`config.mk`:
```
export PLATFORM = ihp-sg13g2
export DESIGN_NAME = usb_rx_ctrl
export DESIGN_NICKNAME = d
export VERILOG_FILES = /design/src/rtl/usb_rx_pkg.sv /design/src/rtl/usb_rx_bit_cnt.sv /design/src/rtl/usb_rx_ctrl.sv
export SDC_FILE = /design/constraint.sdc
export NUM_CORES = 1
export LEC_CHECK = 0
export ABC_AREA = 1
export BUFFER_PORTS_ARGS = -buffer_cell sg13g2_buf_2
export CAP_MARGIN = 30
export CORE_ASPECT_RATIO = 2
export CORE_MARGIN = 18
export CORE_UTILIZATION = 25
export DETAILED_ROUTE_END_ITERATION = 6
export GPL_ROUTABILITY_DRIVEN = 0
export PLACE_DENSITY_LB_ADDON = 0.15
export RECOVER_POWER = 50
export SYNTH_ARGS = -nofsm -noshare
export SYNTH_HDL_FRONTEND = slang
export SYNTH_SLANG_ARGS = --single-unit
export TNS_END_PERCENT = 5
```
`constraint.sdc`:
```
create_clock -name clk -period 1.58 [get_ports clk]
set_clock_uncertainty 0.2 [all_clocks]
set_input_delay 0.237 -clock clk [delete_from_list [all_inputs] [get_ports clk]]
set_output_delay 0.237 -clock clk [all_outputs]
set_load 0.03 [all_outputs]
```
`src/rtl/usb_rx_pkg.sv`:
```
// rtl/usb_rx_pkg.sv - shared types and constants for the USB receive controller
// Contents: rx_state_t (controller FSM states), SYNC_BYTE_DEF (LSB-first sync pattern).
package usb_rx_pkg;

  typedef enum logic [2:0] {
    IDLE,
    SYNC_RCV,
    SYNC_CHK,
    DATA_RCV,
    STORE,
    EOP_END,
    ERR_WAIT,
    ERR_EOP
  } rx_state_t;

  localparam logic [7:0] SYNC_BYTE_DEF = 8'h80;

endpackage

```
`src/rtl/usb_rx_bit_cnt.sv`:
```
// rtl/usb_rx_bit_cnt.sv - bit counter with clear/enable and byte-complete flag
// Ports: clk, n_rst (async active-low), clear, enable -> count (bits so far),
//        rollover (this enable completes a byte, i.e. next count == BYTE_BITS).
module usb_rx_bit_cnt #(
  parameter int BYTE_BITS = 8,
  localparam int CW = $clog2(BYTE_BITS + 1)
) (
  input  logic          clk,
  input  logic          n_rst,
  input  logic          clear,
  input  logic          enable,
  output logic [CW-1:0] count,
  output logic          rollover
);

  logic [CW-1:0] cnt_q;
  logic [CW-1:0] cnt_d;

  always_comb begin
    cnt_d = cnt_q;
    if (clear) begin
      cnt_d = '0;
    end else if (enable) begin
      cnt_d = cnt_q + 1'b1;
    end
  end

  always_ff @(posedge clk or negedge n_rst) begin
    if (!n_rst) begin
      cnt_q <= '0;
    end else begin
      cnt_q <= cnt_d;
    end
  end

  // Flag looks at the next value so the FSM can leave on the very shift
  // that completes the byte.
  assign rollover = (cnt_d == CW'(BYTE_BITS));
  assign count    = cnt_q;

endmodule

```
`src/rtl/usb_rx_ctrl.sv`:
```
// rtl/usb_rx_ctrl.sv - USB receive byte assembler and control unit feeding rx_fifo
// Ports: clk, n_rst (async active-low); d_edge, shift_enable, d_orig, eop from the
//        bit decoder; full from rx_fifo; w_enable/w_data to rx_fifo; rcving, r_error status.
// Optional feature: define RX_OVERRUN_CHECK_EN to suppress writes into a full rx_fifo
//        and flag an error; otherwise full is ignored.
module usb_rx_ctrl
  import usb_rx_pkg::*;
#(
  parameter logic [7:0] SYNC_BYTE = SYNC_BYTE_DEF,
  parameter int         BYTE_BITS = 8,
  localparam int        CW        = $clog2(BYTE_BITS + 1)
) (
  input  logic       clk,
  input  logic       n_rst,
  input  logic       d_edge,
  input  logic       shift_enable,
  input  logic       d_orig,
  input  logic       eop,
  input  logic       full,
  output logic       w_enable,
  output logic [7:0] w_data,
  output logic       rcving,
  output logic       r_error
);

  rx_state_t     state_q, state_d;
  logic [7:0]    sr_q, sr_d;
  logic [7:0]    w_data_q, w_data_d;
  logic          r_error_q, r_error_d;
  logic          rcving_q;
  logic          in_rx;
  logic          shift_en;
  logic          cnt_clear;
  logic [CW-1:0] cnt;
  logic          rollover;

  usb_rx_bit_cnt #(.BYTE_BITS(BYTE_BITS)) u_bit_cnt (
    .clk      (clk),
    .n_rst    (n_rst),
    .clear    (cnt_clear),
    .enable   (shift_en),
    .count    (cnt),
    .rollover (rollover)
  );

  assign in_rx     = (state_q == SYNC_RCV) || (state_q == DATA_RCV);
  assign shift_en  = in_rx && shift_enable && !eop;
  // Counter only runs while bits are being assembled; every other state
  // holds it at zero, which covers the IDLE, SYNC_CHK and STORE clears.
  assign cnt_clear = !in_rx;

  always_comb begin
    state_d   = state_q;
    sr_d      = sr_q;
    w_data_d  = w_data_q;
    r_error_d = r_error_q;

    if (shift_en) begin
      sr_d = {d_orig, sr_q[7:1]};
    end

    case (state_q)
      IDLE: begin
        if (d_edge) begin
          state_d   = SYNC_RCV;
          r_error_d = 1'b0;
        end
      end
      SYNC_RCV: begin
        if (shift_enable && eop) begin
          state_d   = ERR_EOP;
          r_error_d = 1'b1;
        end else if (rollover) begin
          state_d = SYNC_CHK;
        end
      end
      SYNC_CHK: begin
        if (sr_q == SYNC_BYTE) begin
          state_d = DATA_RCV;
        end else begin
          state_d   = ERR_WAIT;
          r_error_d = 1'b1;
        end
      end
      DATA_RCV: begin
        if (shift_enable && eop) begin
          // EOP on a byte boundary is a clean end; mid-byte drops the fragment.
          if (cnt == '0) begin
            state_d = EOP_END;
          end else begin
            state_d   = ERR_EOP;
            r_error_d = 1'b1;
          end
        end else if (rollover) begin
          state_d  = STORE;
          w_data_d = sr_d;
        end
      end
      STORE: begin
        state_d = DATA_RCV;
`ifdef RX_OVERRUN_CHECK_EN
        if (full) begin
          state_d   = ERR_WAIT;
          r_error_d = 1'b1;
        end
`endif
      end
      EOP_END: begin
        if (d_edge) state_d = IDLE;
      end
      ERR_WAIT: begin
        if (shift_enable && eop) state_d = ERR_EOP;
      end
      ERR_EOP: begin
        if (d_edge) state_d = IDLE;
      end
      default: state_d = IDLE;
    endcase
  end

  always_ff @(posedge clk or negedge n_rst) begin
    if (!n_rst) begin
      state_q   <= IDLE;
      sr_q      <= 8'h00;
      w_data_q  <= 8'h00;
      r_error_q <= 1'b0;
      rcving_q  <= 1'b0;
    end else begin
      state_q   <= state_d;
      sr_q      <= sr_d;
      w_data_q  <= w_data_d;
      r_error_q <= r_error_d;
      rcving_q  <= (state_d != IDLE);
    end
  end

`ifdef RX_OVERRUN_CHECK_EN
  assign w_enable = (state_q == STORE) && !full;
`else
  logic unused_full;
  assign unused_full = full;
  assign w_enable    = (state_q == STORE);
`endif

  assign w_data  = w_data_q;
  assign rcving  = rcving_q;
  assign r_error = r_error_q;

endmodule

```
`ihp-sg13g2_excerpts/config.mk`:
```
# Some lines of ihp-sg13g2/config.mk
# A value set with ?= is a default, which the design's own settings replace.
export DONT_USE_CELLS += \
sg13g2_lgcp_1 \
sg13g2_sighold \
sg13g2_slgcp_1 \
sg13g2_dfrbp_2
export IO_PLACER_V ?= Metal2
export IO_PLACER_H ?= Metal3
export MIN_ROUTING_LAYER    ?= Metal2
export MAX_ROUTING_LAYER    ?= Metal5
```
`ihp-sg13g2_excerpts/tech.lef`:
```
# Some lines of ihp-sg13g2/lef/sg13g2_tech.lef
LAYER Metal1
  TYPE ROUTING ;
  DIRECTION HORIZONTAL ;
  PITCH 0.42 ;
  WIDTH 0.16 ;
END Metal1
LAYER Metal2
  TYPE ROUTING ;
  DIRECTION VERTICAL ;
  PITCH 0.48 ;
  WIDTH 0.20 ;
END Metal2
LAYER Metal3
  TYPE ROUTING ;
  DIRECTION HORIZONTAL ;
  PITCH 0.42 ;
  WIDTH 0.20 ;
END Metal3
LAYER Metal4
  TYPE ROUTING ;
  DIRECTION VERTICAL ;
  PITCH 0.48 ;
  WIDTH 0.20 ;
END Metal4
LAYER Metal5
  TYPE ROUTING ;
  DIRECTION HORIZONTAL ;
  PITCH 0.42 ;
  WIDTH 0.20 ;
END Metal5
# Some lines of ihp-sg13g2/lef/sg13g2_stdcell.lef
SITE CoreSite
  CLASS CORE ;
  SIZE 0.48 BY 3.78 ;
END CoreSite
```
`ihp-sg13g2_excerpts/setRC.tcl`:
```
# Some lines of ihp-sg13g2/setRC.tcl
# kohm/um and pF/um, for estimates until the routed wires are extracted.
set_layer_rc -layer Metal2 -resistance 2.53519E-03 -capacitance 1.69121E-04
set_layer_rc -layer Metal3 -resistance 1.54329E-03 -capacitance 1.82832E-04
set_layer_rc -layer Metal4 -resistance 6.31424E-04 -capacitance 1.66454E-04
set_layer_rc -layer Metal5 -resistance 6.84051E-04 -capacitance 8.57431E-05
set_wire_rc -signal -resistance 2.07259E-03 -capacitance 1.73072E-04
set_wire_rc -clock -resistance 2.48603E-03 -capacitance 1.44812E-04
```
`ihp-sg13g2_excerpts/cells.lib`:
```
/* Excerpt of the cell library that the flow read, with its values unchanged. Cells: for some kinds
   of gate, the type with the most instances after synthesis of the first run. It also covers part
   of the worst setup path after layout of the first run. Some of that path's arcs have their delay
   table, in full. The other tables are samples, cut to their first index points. Everything else is
   left out. */
/* ihp-sg13g2/lib/sg13g2_stdcell_typ_1p20V_25C.lib */
library (sg13g2_stdcell_typ_1p20V_25C) {
  delay_model : table_lookup;
  capacitive_load_unit (1,pf);
  leakage_power_unit : "1pW";
  time_unit : "1ns";
  voltage_unit : "1V";
  nom_temperature : 25;
  nom_voltage : 1.2;
  operating_conditions (sg13g2_stdcell_typ_1p20V_25C) {
    process : 1;
    temperature : 25;
    voltage : 1.2;
  }
  lu_table_template (TIMING_DELAY_7x7ds1) {
    variable_1 : input_net_transition;
    variable_2 : total_output_net_capacitance;
  }
  power_lut_template (passive_POWER_7x1ds1) {
    variable_1 : input_transition_time;
  }
  cell (sg13g2_dfrbpq_1) {
    area : 48.9888;
    cell_leakage_power : 510.516;
    pin (Q) {
      direction : "output";
      function : "IQ";
    }
    pin (CLK) {
      direction : "input";
      capacitance : 0.00276968;
      internal_power () {
        rise_power (passive_POWER_7x1ds1) {
          index_1 ("0.0186, 0.0966");
          values ( \
            "0.0110468, 0.0106605" \
          );
        }
      }
    }
    pin (D) {
      direction : "input";
      capacitance : 0.00141962;
    }
    pin (RESET_B) {
      direction : "input";
      capacitance : 0.00508666;
    }
    ff (IQ,IQN) {
      clear : "RESET_B'";
      clocked_on : "CLK";
      next_state : "D";
    }
  }
  cell (sg13g2_inv_1) {
    area : 5.4432;
    cell_leakage_power : 63.0032;
    pin (Y) {
      direction : "output";
      function : "!(A)";
    }
    pin (A) {
      direction : "input";
      capacitance : 0.00286745;
    }
  }
  cell (sg13g2_inv_4) {
    area : 10.8864;
    pin (Y) {
      direction : "output";
      function : "!(A)";
      timing () {
        related_pin : "A";
        timing_sense : negative_unate;
        timing_type : combinational;
        cell_rise (TIMING_DELAY_7x7ds1) {
          index_1 ("0.0186, 0.0966, 0.174, 0.3294, 0.6408, 1.263, 2.5074");
          index_2 ("0.001, 0.0936, 0.156, 0.2592, 0.432, 0.72, 1.2");
          values ( \
            "0.01671, 0.0844096, 0.127816, 0.19952, 0.319393, 0.519524, 0.852236", \
            "0.031066, 0.126824, 0.17191, 0.243966, 0.363921, 0.563875, 0.897199", \
            "0.0379709, 0.16034, 0.210845, 0.285806, 0.406411, 0.6062, 0.939507", \
            "0.0459545, 0.212193, 0.275806, 0.363018, 0.491678, 0.694287, 1.02737", \
            "0.0547583, 0.287164, 0.373185, 0.487323, 0.642389, 0.864387, 1.20605", \
            "0.0626853, 0.384039, 0.507319, 0.662527, 0.868879, 1.14411, 1.53181", \
            "0.0663318, 0.503964, 0.678712, 0.903827, 1.19042, 1.56368, 2.05668" \
          );
        }
      }
    }
    pin (A) {
      direction : "input";
      capacitance : 0.0112211;
    }
  }
  cell (sg13g2_nand2_1) {
    area : 7.2576;
    cell_leakage_power : 81.2456;
    pin (Y) {
      direction : "output";
      function : "!(A*B)";
    }
    pin (A) {
      direction : "input";
      capacitance : 0.00288593;
    }
    pin (B) {
      direction : "input";
      capacitance : 0.00297812;
    }
  }
  cell (sg13g2_nand4_1) {
    area : 10.8864;
    pin (Y) {
      direction : "output";
      function : "!(A*B*C*D)";
      timing () {
        related_pin : "B";
        timing_sense : negative_unate;
        timing_type : combinational;
        cell_fall (TIMING_DELAY_7x7ds1) {
          index_1 ("0.0186, 0.0966, 0.174, 0.3294, 0.6408, 1.263, 2.5074");
          index_2 ("0.001, 0.0234, 0.039, 0.0648, 0.108, 0.18, 0.3");
          values ( \
            "0.0712232, 0.249198, 0.371532, 0.573904, 0.912287, 1.4768, 2.41725", \
            "0.0971045, 0.281225, 0.404159, 0.607289, 0.945852, 1.51009, 2.45048", \
            "0.115536, 0.311595, 0.435433, 0.638403, 0.97753, 1.54208, 2.48256", \
            "0.142168, 0.366828, 0.495835, 0.701153, 1.0408, 1.60588, 2.54714", \
            "0.179651, 0.458491, 0.602686, 0.821321, 1.16821, 1.73442, 2.67545", \
            "0.235331, 0.597597, 0.774187, 1.02576, 1.4034, 1.98936, 2.93715", \
            "0.322433, 0.80121, 1.02814, 1.34115, 1.78887, 2.44142, 3.4374" \
          );
        }
      }
    }
    pin (A) {
      direction : "input";
      capacitance : 0.00287103;
    }
    pin (B) {
      direction : "input";
      capacitance : 0.00301034;
    }
    pin (C) {
      direction : "input";
      capacitance : 0.00302907;
    }
    pin (D) {
      direction : "input";
      capacitance : 0.00299934;
    }
  }
}
```
# Word-level counts from Yosys, hierarchy flattened
# Index checks and enable logic that the tools add are counted.
# op_classes
addsub	1
eq_ne	14
n_mux	19
bitwise_logic	1
n_reduce_logical	12
# op_table
operator	n
$mux W3	8
$pmux W3 S7	1
$eq A3 B3 Y1 const B	4
$eq A8 B8 Y1 const B	1
$mux W4	2
$mux W8	1
$eq A3 B2 Y1 const B	2
$ne A2 B2 Y1 const B	3
$reduce_and A6 Y1	1
$mux W1	5
$add A4 B1 Y4 const B	1
$eq A4 B4 Y1 const B	1
$logic_not A4 Y1	1
$ne A2 B1 Y1 const B	2
$pmux W1 S4	1
$reduce_bool A4 Y1	1
$eq A3 B1 Y1 const B	1
$logic_and A1 B1 Y1	3
$logic_not A3 Y1	1
$reduce_and A3 Y1	1
$reduce_bool A3 Y1	1
$mux W2	1
$reduce_or A2 Y1	1
$logic_not A1 Y1	1
2 further kinds	2
# word_totals
regBits	25
out_inout_bits	11

# Depth between registers and ports, before layout
# Gate-level depths: netlist of the first run.
# logic_depth
depth_word	11
mapped_depth	13
ltp_nobuf	13

# Hierarchy
# From an unflattened synthesis of the first run, not the netlist that was laid out.
# unflattened
cells_unflattened	172
area_unflattened_um2	2400.5
# modules_own_cells
mod	n_inst	cells_per_inst	area_each_um2	seq_area_each_um2
usb_rx_ctrl	1	146	2024.9	1028.8
usb_rx_bit_cnt	1	26	375.6	196.0

# Worst setup path before layout of the first run
# Ideal clock, no wire load.
# synth_timing
kind	reg-to-reg
startpoint	register state_q[0]
endpoint	register w_data_q[6], in the netlist w_data[6]
setup_ns	0.125
arrival_ns	1.102
t_required_ns	1.255
path_slack_ns	0.153
path_stages_with_launch	12
path_buffers	2
period_less_slack_ns	1.427
cell_sequence	dfrbpq_1 -> inv_1 -> nor2_1 -> nand2_2 -> xnor2_1 -> nand2_1 -> nor2_2 -> nand4_1 -> buf_4 -> buf_16 -> nand2_1 -> o21ai_1
# synth_between
elab_chain_cells	8
# synth_rtl
item	line_no	source
from (decl)	usb_rx_ctrl.sv:26	rx_state_t state_q, state_d;
from (signal assigned)	usb_rx_ctrl.sv:129	state_q <= state_d;
$eq A3 B1 Y1 / $eq A3 B2 Y1 (equally long branches)	usb_rx_ctrl.sv:46, usb_rx_ctrl.sv:62	
$logic_or A1 B1 Y1	usb_rx_ctrl.sv:46	assign in_rx = (state_q == SYNC_RCV) || (state_q == DATA_RCV);
$logic_and A1 B1 Y1 (2 in series)	usb_rx_ctrl.sv:47	assign shift_en = in_rx && shift_enable && !eop;
$mux W4	usb_rx_bit_cnt.sv:23	end else if (enable) begin
$mux W4	usb_rx_bit_cnt.sv:21	if (clear) begin
$eq A4 B4 Y1	usb_rx_bit_cnt.sv:38	assign rollover = (cnt_d == CW'(BYTE_BITS));
$reduce_and A3 Y1 (no source line)	-	
to (signal assigned)	usb_rx_ctrl.sv:131	w_data_q <= w_data_d;
to (decl)	usb_rx_ctrl.sv:28	logic [7:0] w_data_q, w_data_d;
# Several ways; a longest one is shown, not always the timed one.
# A chain may end at the register's enable or synchronous reset.

# Worst setup path after layout of the first run
# layout_timing
startpoint	register state_q[2]
endpoint	register w_data_q[2], in the netlist w_data[2]
# layout_between
elab_chain_cells	8
# layout_rtl
item	line_no	source
$eq A3 B1 Y1 / $eq A3 B2 Y1 (equally long branches)	usb_rx_ctrl.sv:46	
$logic_or A1 B1 Y1 (*)	usb_rx_ctrl.sv:46	
$logic_and A1 B1 Y1 (2 in series)	usb_rx_ctrl.sv:47	
$mux W4	usb_rx_bit_cnt.sv:23	
$mux W4 (*)	usb_rx_bit_cnt.sv:21	
named net u_bit_cnt.cnt_d[3]	usb_rx_bit_cnt.sv:17	logic [CW-1:0] cnt_d;
$eq A4 B4 Y1 (*)	usb_rx_bit_cnt.sv:38	
$reduce_and A3 Y1 (no source line) (*)	-	
# The timed path passes the listed nets; every way through them passes the cells marked *.

# The excerpt's cells in the synthesized netlist of the first run
# synth_cell_usage
lib_cell	n	area_um2
nand2_1	33	239.5
dfrbpq_1	25	1224.7
inv_1	24	130.6
nand4_1	3	32.7
inv_4	1	10.9
other types (18)	66	656.8
total	152	2295.2

# Worst setup path after layout of the first run, arc by arc
# With extracted wires. A load is pins plus wire; the timer also models wire resistance, so a delay can differ from the table's value at that load.
# layout_path_start
kind	reg-to-reg
launch_clock_arrival_ns	0.1896
# layout_arcs
lib_cell	pins	edge_in_out	wire_delay_in_ns	input_slew_ns	output_load_pF	cell_delay_ns
dfrbpq_2	CLK to Q	rise to fall	0.0000	0.0458	0.0314	0.2207
inv_4	A to Y	fall to rise	0.0010	0.0609	0.0200	0.0414
nand2_2	A to Y	rise to fall	0.0001	0.0338	0.0167	0.0676
nor2_2	B to Y	fall to rise	0.0002	0.0623	0.0176	0.0985
nand3_1	A to Y	rise to fall	0.0002	0.0927	0.0036	0.0850
nand2b_1	B to Y	fall to rise	0.0000	0.0653	0.0070	0.0618
nor2b_2	B_N to Y	rise to rise	0.0001	0.0496	0.0140	0.1321
nand4_1	B to Y	rise to fall	0.0002	0.0774	0.0032	0.1088
buf_2	A to X	fall to fall	0.0000	0.0809	0.0123	0.1054
buf_2	A to X	fall to fall	0.0002	0.0328	0.0296	0.1060
o21ai_1	A2 to Y	fall to rise	0.0002	0.0573	0.0039	0.0937
# layout_path_end
arrival_ns	1.3131
t_required_ns	1.4430
path_slack_ns	0.1299

==> results of run 1 <==
critical path, stage by stage, from the launching register on:
cell      delay, ns
dfrbpq_2       0.22
inv_4          0.04
nand2_2        0.07
nor2_2         0.10
nand3_1        0.09
nand2b_1       0.06
nor2b_2        0.13
nand4_1        0.11
buf_2          0.11
buf_2          0.11
o21ai_1        0.09
per-layer routing:
metal / GRT usage [%] / up-vias
Metal5: 0 / -
Metal3: 4.76 / 26
Metal2: 9.68 / 461
Metal1: - / 594
Metal4: 0 / 0
Yosys cell counts:
cell type | n | area [um2]
inv_1 | 24 | 131
a21o_1 | 1 | 12.7
xnor2_1 | 1 | 14.5
inv_4 | 1 | 10.9
dfrbpq_1 | 25 | 1220
nand3_1 | 4 | 36.3
nor2_1 | 11 | 79.8
a221oi_1 | 1 | 14.5
nor3_1 | 3 | 27.2
nor2b_2 | 1 | 12.7
buf_1 | 1 | 7.26
nor2b_1 | 3 | 27.2
buf_4 | 1 | 14.5
nor4_1 | 1 | 10.9
nand2_1 | 33 | 240
nand4_1 | 3 | 32.7
o21ai_1 | 19 | 172
nand2_2 | 2 | 21.8
a21oi_1 | 6 | 54.4
buf_16 | 1 | 45.4
nor2_2 | 2 | 21.8
nand2b_1 | 5 | 45.4
nand3b_1 | 3 | 38.1
registers in the layout, summed over array words and instances (netlist names):
| signal | cells |
|---|---|
| sr_q | 8 |
| u_bit_cnt.count | 4 |
| r_error | 1 |
| rcving | 1 |
| state_q | 3 |
| w_data | 8 |
final timing paths:
path	endpoint	slack (ns)	cells after the start
setup reg to reg	w_data[2]	0.13	10
max in group asynchronous	w_data[3]	0.76	2
hold reg to reg	r_error	0.09	2
setup / recovery	w_data[2]	0.13	10
hold / removal	sr_q[7]	0.07	3
min in group asynchronous	sr_q[3]	0.15	1
metrics by stage:
step | hold slack (ns) | TNS [ns] | power [mW]
final | 0.0664 | 0 | 1.80
after global routing | 0.0685 | -0.00185 | 1.90
after CTS | 0.0607 | 0 | 1.78
after detailed placement | 0.0813 | -0.257 | 1.51
after global placement | 0.0799 | -0.103 | 1.51
after floorplan | 0.122 | 0 | 1.37
layout make-up:
| class | count | area (um2) |
|---|---|---|
| sequential | 25 | 1230 |
| clock buffer | 5 | 72.6 |
| inverter | 25 | 142 |
| fill | 624 | 6240 |
| multi-input combinational | 99 | 865 |
| clock inverter | 3 | 16.3 |
| timing repair buffer | 40 | 323 |
repair_timing:
item                                    in CTS  in global routing
resized for setup                            1                  3
endpoints found under the setup margin       8                 10
pin swaps                                    1                  3
gates cloned                                 0                  0
setup buffers                                1                 11
logic make-up (layout without fill, tap and decap cells):
| kind of cell | Yosys count | in the layout | synth area share (%) |
|---|---|---|---|
| buffers and inverters | 28 | 73 | 9.09 |
| xor gates and xnor gates | 1 | 1 | 0.632 |
| AOI/OAI and AO/OA | 27 | 27 | 11.1 |
| and+or+nand+nor | 71 | 71 | 25.8 |
| DFF | 25 | 25 | 53.4 |
power by group through the flow:
stage / Combinational (mW) / Sequential [mW] / Clock (mW)
2_1_floorplan: 0.256 / 1.12 / 0
3_3_place_gp: 0.393 / 1.12 / 0
3_5_place_dp: 0.396 / 1.12 / 0
4_1_cts: 0.398 / 1.11 / 0.276
5_1_grt: 0.490 / 1.11 / 0.299
6_report: 0.431 / 1.10 / 0.265
==> results.toml, run 1 <==
[critical_path]
crit_arrival_ns = 1.31
cp-startpoint = "state_q[2]"
critical_path_peak_fanout = 8
critPathKind = "reg2reg"
critPathRequiredTime_ns = 1.44
end_kind = "register"
timing.rr.start = "state_q[2]"
start_kind = "register"

[floorplan]
core_um2 = 8890
row_count = 35
die_h_um = 172
die-area_um2 = 17800
fp.dieW_um = 104
nWellTaps = 0
boundaryPins = 18
start_util_pct = 25.8

[finish]
layout_commonest_cell = "nand2_1"
area_growth_pct = 15.3
drive_gt1_share_pct = 14.7
instances_no_fill = 197
layout_common_cells = "33 x nand2_1, 27 x inv_1, 25 x buf_1"
fin_area_um2 = 2650
fin_nets = 203
fin_util_pct = 29.8
antenna_cells = 0

[sta]
hold_viol_final = 0
min_period_ns = 1.45
slew_headroom_pct = 92.0
drv_fanout = 0
fmaxAchievable_mhz = 690
finalCritPeriodShare_pct = 91.8
setup_slack_ns = 0.130
setup_viol_count_final = 0
slew_viol_final = 0
worstMarginPinSlew_ns = 0.200

[synthesis]
syn_area_per_cell_um2 = 15.1
yosysUniqueCellTypes = 23
yosysSeqAreaShare_pct = 53.4
synth-warning-count = 1
syn_area_um2 = 2300
syn_nets = 159
netlist_instances = 152
ys_ff_latch = 25

[clock_tree]
tritoncts = "done"
cts_hold_buf = 0
htreeDepth = 2
cts_sinks = 25
clkLatencyLatePin_ns = 0.19
numCtsBuffers = 5
cts_buffer_depth = 2
clk_pin_slew_ns = 0.05
root_buffer = "buf_4"

[job]
maxCapViolations = 0

[pwr]
leakage_nw = 396
vdd.ir_drop.worst_mv = 4.08
swShare_pct = 26.6
combPwrFrac_pct = 24.0
pwr-share-clk_pct = 14.7
power.density_nw_per_um2 = 680
p_seq_share_pct = 61.3
p_int_mw = 1.32
p_switching_mw = 0.479

[run_status]
outcome = "completed"

[routing]
first_pass_iters = 4
routedWlPerCell_um = 20.6
wirelength_mm = 4.05
highest_layer = "Metal4"
wl_metal3_mm = 1.49
metal2Wirelength_mm = 2.44
wl_metal4_um = 118
vias_per_cell = 5.49
ant_nets = 0
routed-via-count = 1081
route.detailed.drc = 0
drt_iter0_markers = 36

[global_route]
grt_first_pass_wirelength_mm = 6.45
overflow = 0
grt_pass1_vias = 1062
grt_antenna_before_repair = 0
grt_usage_pct = 3.44
grt_max_degree = 9

[placed_design]
dp.cells = 177
io_buffers = 16
place_area_um2 = 2470
dp_hpwl_mm = 3.23
dp_slack_ns = -0.0504

[worst_hold_path]
worstHoldPathType = "in2reg"
hold_path_startpoint = "d_orig"
Note: power is estimated with default switching activity, not from simulation.
==> run 2: changes to the inputs <==
--- a/config.mk
+++ b/config.mk
@@ -8,9 +8,8 @@
 export ABC_AREA = 1
 export BUFFER_PORTS_ARGS = -buffer_cell sg13g2_buf_2
 export CAP_MARGIN = 30
-export CORE_ASPECT_RATIO = 2
 export CORE_MARGIN = 18
-export CORE_UTILIZATION = 25
+export CORE_UTILIZATION = 50
 export DETAILED_ROUTE_END_ITERATION = 6
 export GPL_ROUTABILITY_DRIVEN = 0
 export PLACE_DENSITY_LB_ADDON = 0.15
==> run 2 against run 1 <==
Effect of this change:
- final area shrank 3.6%
- maximum frequency grew 0.75%
- sequential power is essentially flat
- combinational power shrank 7.0%
- register-to-register slack is essentially flat
- non-clock buffer count shrank 9
- cell count shrank 4.6%
- die area shrank 40%
- largest cell class unchanged
- largest power group unchanged
- highest routed layer unchanged
==> results.toml, run 2 (synthesis gave the netlist of run 1 again) <==
[finish]
fin_nets = 194
area_growth_pct = 11.2
layout_common_cells = "33 x nand2_1, 27 x inv_1, 23 x dfrbpq_1"
fill_cells = 246
antenna_cells = 0
layout_commonest_cell = "nand2_1"
drive_gt1_share_pct = 13.8

[clock_tree]
cts_sinks = 25
htreeDepth = 2
tritoncts = "done"
numCtsBuffers = 5
root_buffer = "buf_2"
clk_pin_slew_ns = 0.07
cts_buffer_depth = 2
clkLatencyLatePin_ns = 0.21

[critical_path]
critPathKind = "reg2reg"
r2r_cells = 12
crit_path_frequent_cell = "nand2_1"
cpMaxStageDelayCell = "dfrbpq_2"
timing.rr.start = "state_q[2]"
crit_family = "simple AND/OR/NAND/NOR gates"
end_kind = "register"
critPathRequiredTime_ns = 1.48
critical_path_peak_fanout = 5
worst-path-buf-inv = 2
r2r_slack_ns = 0.14
crit_arrival_ns = 1.34
critical_path.max_stage_delay_ns = 0.23
crit_chain = "inv_4, nand2_2, nor2_2, buf_1, nand3b_1, nand2_1, nor2_2, nand2_1, nand2_1, nand2_1, nor2b_1, nand2_1"
start_kind = "register"
timing.rr.end = "rcving"

[sta]
setup_viol_count_final = 0
setup_tns_ns = 0
setup_slack_ns = 0.141
slew_headroom_pct = 91.3
fmaxAchievable_mhz = 695
rsz0062_at_grt = "no"
worstMarginPinSlew_ns = 0.219
drv_fanout = 0
slew_viol_final = 0
hold_viol_final = 0
finalCritPeriodShare_pct = 91.1
timing.hold.ws_ns = 0.0536
min_period_ns = 1.44

[routing]
wl_metal4_um = 246
routed-via-count = 1079
drt_iter0_markers = 56
first_pass_iters = 4
vias_per_cell = 5.74
wl_metal3_mm = 1.49
wirelength_mm = 3.73
ant_nets = 0
route.detailed.drc = 0
metal2Wirelength_mm = 1.99
routedWlPerCell_um = 19.8

[placed_design]
dp_slack_ns = 0.0213
io_buffers = 16
dp_hpwl_mm = 2.93

[global_route]
overflow = 0
grt_first_pass_wirelength_mm = 6.21
grt_antenna_before_repair = 0
grt_pass1_vias = 1047
grt_usage_pct = 5.33
grt_max_degree = 9

[floorplan]
boundaryPins = 18
core_um2 = 4320
die-area_um2 = 10800
fp.dieW_um = 104
nWellTaps = 0
row_count = 17
start_util_pct = 53.2
die_h_um = 104

[worst_hold_path]
hold_path_startpoint = "d_orig"
worstHoldPathType = "in2reg"
hold_end = "sr_q[7]"
hold_path_depth = 3

[pwr]
vdd.ir_drop.worst_mv = 11.6
power.density_nw_per_um2 = 666
leakage_nw = 120

[job]
maxCapViolations = 0

[run_status]
outcome = "completed"
[run 2: cell types whose count changed in the layout (fill, tap and decap cells not counted)]
cell	previous run	this run
buf_1	25	18
buf_2	14	16
buf_4	6	2
nor2_1	10	11
nor2_2	3	2
[run 2: final cells by class]
| type | instances | area (um2) | area share (%) |
|---|---|---|---|
| Clock buffer | 5 | 45.4 | 1.78 |
| Clock inverter | 3 | 16.3 | 0.640 |
| Inverter | 25 | 142 | 5.54 |
| Multi-Input combinational cell | 99 | 862 | 33.8 |
| Sequential cell | 25 | 1230 | 48.1 |
| Timing Repair Buffer | 31 | 259 | 10.2 |
[run 2: worst max-delay path by stage]
stage | start | to | cells past startpoint
detailed placement | shift_enable | w_data[5] | 10
finish | state_q[2] | rcving | 12
floorplan | state_q[0] | w_data[6] | 11
global route | state_q[0] | w_data[4] | 9
CTS | state_q[0] | w_data[5] | 9
global placement | shift_enable | w_data[1] | 10
[run 2: layer usage]
metal | vias up | GRT usage (%) | share of wire, %
Metal3 | 42 | 7.44 | 40
Metal1 | 577 | - | -
Metal4 | 0 | 0.183 | 6.6
Metal2 | 460 | 14.7 | 53
Metal5 | - | 0 | 0
[run 2: worst min-delay path: stages]
cell     delay, ns
buf_2         0.05
o21ai_1       0.08
inv_1         0.03
[run 2: report_power, final]
| group | internal [mW] | switching, mW |
|---|---|---|
| clock | 0.0694 | 0.133 |
| combinational | 0.146 | 0.255 |
| sequential | 1.03 | 0.0645 |
[run 2: repair_timing]
action / CTS / global route
endpoints found under the setup margin: 0 / 10
setup buffers: 0 / 2
hold buffers: 0 / 0
resized for setup: 0 / 6
[run 2: metrics by stage]
stage	cells	cell area (um2)	utilization [%]	power [mW]
3_5_place_dp	178	2470	57.1	1.50
5_1_grt	188	2550	59.1	1.80
6_report	188	2550	59.1	1.70
3_3_place_gp	178	2470	57.1	1.48
2_1_floorplan	152	2300	-	1.37
4_1_cts	186	2530	58.6	1.69
==> run 3: changes to the inputs <==
--- a/config.mk
+++ b/config.mk
@@ -12,6 +12,7 @@
 export CORE_UTILIZATION = 50
 export DETAILED_ROUTE_END_ITERATION = 6
 export GPL_ROUTABILITY_DRIVEN = 0
+export MAX_ROUTING_LAYER = Metal4
 export PLACE_DENSITY_LB_ADDON = 0.15
 export RECOVER_POWER = 50
 export SYNTH_ARGS = -nofsm -noshare
==> run 3 against run 2 <==
Effect of this change:
- clock power about the same
- global-route usage increased by 2.1 points
- maximum frequency increased by 0.22%
- final area unchanged
- critical endpoint unchanged
- first-iteration DRC count increased by 13%
- via count about the same
- worst setup slack improved by 0.0032 ns
==> results.toml, run 3 (synthesis gave the netlist of run 1 again) <==
[run_status]
outcome = "completed"

[sta]
setup_viol_count_final = 0
slew_headroom_pct = 91.1
hold_viol_final = 0
worstMarginPinSlew_ns = 0.224
rsz0062_at_grt = "no"
finalCritPeriodShare_pct = 90.9
slew_viol_final = 0
drv_fanout = 0
setup_tns_ns = 0
min_period_ns = 1.44
fmaxAchievable_mhz = 696

[critical_path]
crit_path_frequent_cell = "nand2_1"
critPathRequiredTime_ns = 1.48
cp-startpoint = "state_q[2]"
r2r_cells = 12
critical_path.max_stage_delay_ns = 0.23
start_kind = "register"
r2r_slack_ns = 0.14
crit_arrival_ns = 1.33
critical_path_peak_fanout = 5
cpMaxStageDelayCell = "dfrbpq_2"
end_kind = "register"
crit_chain = "inv_4, nand2_2, nor2_2, buf_1, nand3b_1, nand2_1, nor2_2, nand2_1, nand2_1, nand2_1, nor2b_1, nand2_1"
timing.rr.end = "rcving"
critPathKind = "reg2reg"
timing.rr.start = "state_q[2]"

[finish]
seqCellArea_um2 = 1230
antenna_cells = 0
multi_input_area_um2 = 862
fill_cells = 246
area_growth_pct = 11.2
drive_gt1_share_pct = 13.8
layout_commonest_cell = "nand2_1"
fin_nets = 194
layout_common_cells = "33 x nand2_1, 27 x inv_1, 23 x dfrbpq_1"

[clock_tree]
clkLatencyLatePin_ns = 0.21
numCtsBuffers = 5
cts_sinks = 25
cts_buffer_depth = 2
root_buffer = "buf_2"
htreeDepth = 2
clk_pin_slew_ns = 0.07
tritoncts = "done"
cts_hold_buf = 0

[global_route]
overflow = 0
grt_max_degree = 9
use_metal3_pct = 7.44
grt_first_pass_wirelength_mm = 6.21
grt_pass1_vias = 1055
grt_use_metal2_pct = 14.7
grt.busiest_layer = "Metal2"
grt_usage_pct = 7.43
use_metal4_pct = 0.183
grt_antenna_before_repair = 0

[routing]
drt_iter0_markers = 63
vias_per_cell = 5.74
wirelength_mm = 3.73
route.detailed.drc = 0
ant_nets = 0
routedWlPerCell_um = 19.8
routed-via-count = 1080
first_pass_iters = 4

[pwr]
power.density_nw_per_um2 = 667
vdd.ir_drop.worst_mv = 11.6
total_power_mw = 1.70
leakage_nw = 120

[floorplan]
boundaryPins = 18
start_util_pct = 53.2
row_count = 17
fp.dieW_um = 104
nWellTaps = 0
core_um2 = 4320
die_h_um = 104
die-area_um2 = 10800

[placed_design]
io_buffers = 16
dp_hpwl_mm = 2.93

[worst_hold_path]
worstHoldPathType = "in2reg"
hold_path_depth = 3
hold_path_startpoint = "d_orig"
hold_end = "sr_q[7]"

[job]
maxCapViolations = 0
## run 3: cell counts in the layout (fill, tap and decap cells not counted)
Identical to the previous run, type by type.
## run 3: stage by stage
step	utilization (%)	worst slack, ns	cell area [um2]	instances	hold WS [ns]
floorplan	-	0.153	2300	152	0.122
global placement	57.1	0.0501	2470	178	0.0748
detailed placement	57.1	0.0213	2470	178	0.0785
CTS	58.6	0.0184	2530	186	0.0333
global route	59.1	0.0109	2550	188	0.0447
finish	59.1	0.144	2550	188	0.0530
## run 3: worst max-delay path, delay by kind of cell (launching register included)
family                 cells  cell delay (ns)
and+or+nand+nor           10             0.76
DFF                        1             0.23
buffers and inverters      2             0.15
## run 3: worst max-delay path by stage
| stage | cells past startpoint | endpoint | slack (ns) |
|---|---|---|---|
| 5_1_grt | 9 | w_data[4] | 0.01 |
| 6_report | 12 | rcving | 0.14 |
| 3_3_place_gp | 10 | w_data[1] | 0.05 |
| 2_1_floorplan | 11 | w_data[6] | 0.15 |
| 3_5_place_dp | 10 | w_data[5] | 0.02 |
| 4_1_cts | 9 | w_data[5] | 0.02 |
## run 3: metal layers
metal   part of all wire [%]  wire length (um)
Metal5                     0                 0
Metal4                   6.2               231
Metal3                    40              1490
Metal2                    54              2010
## run 3: area by class of cell
| cell class | count | area share [%] |
|---|---|---|
| inverters | 25 | 5.54 |
| clock buffers | 5 | 1.78 |
| multi-input cells | 99 | 33.8 |
| flip-flops and latches | 25 | 48.1 |
| clock inverters | 3 | 0.640 |
| repair buffers | 31 | 10.2 |
## run 3: repair_timing
action	CTS	global route
setup buffers	0	2
resized for setup	0	6
setup endpoints to repair	0	10
## run 3: where the power goes
part | total, mW | switching [mW] | internal [mW]
combinational | 0.402 | 0.256 | 0.146
clock | 0.205 | 0.135 | 0.0694
sequential | 1.10 | 0.0639 | 1.03
total | 1.70 | 0.455 | 1.25
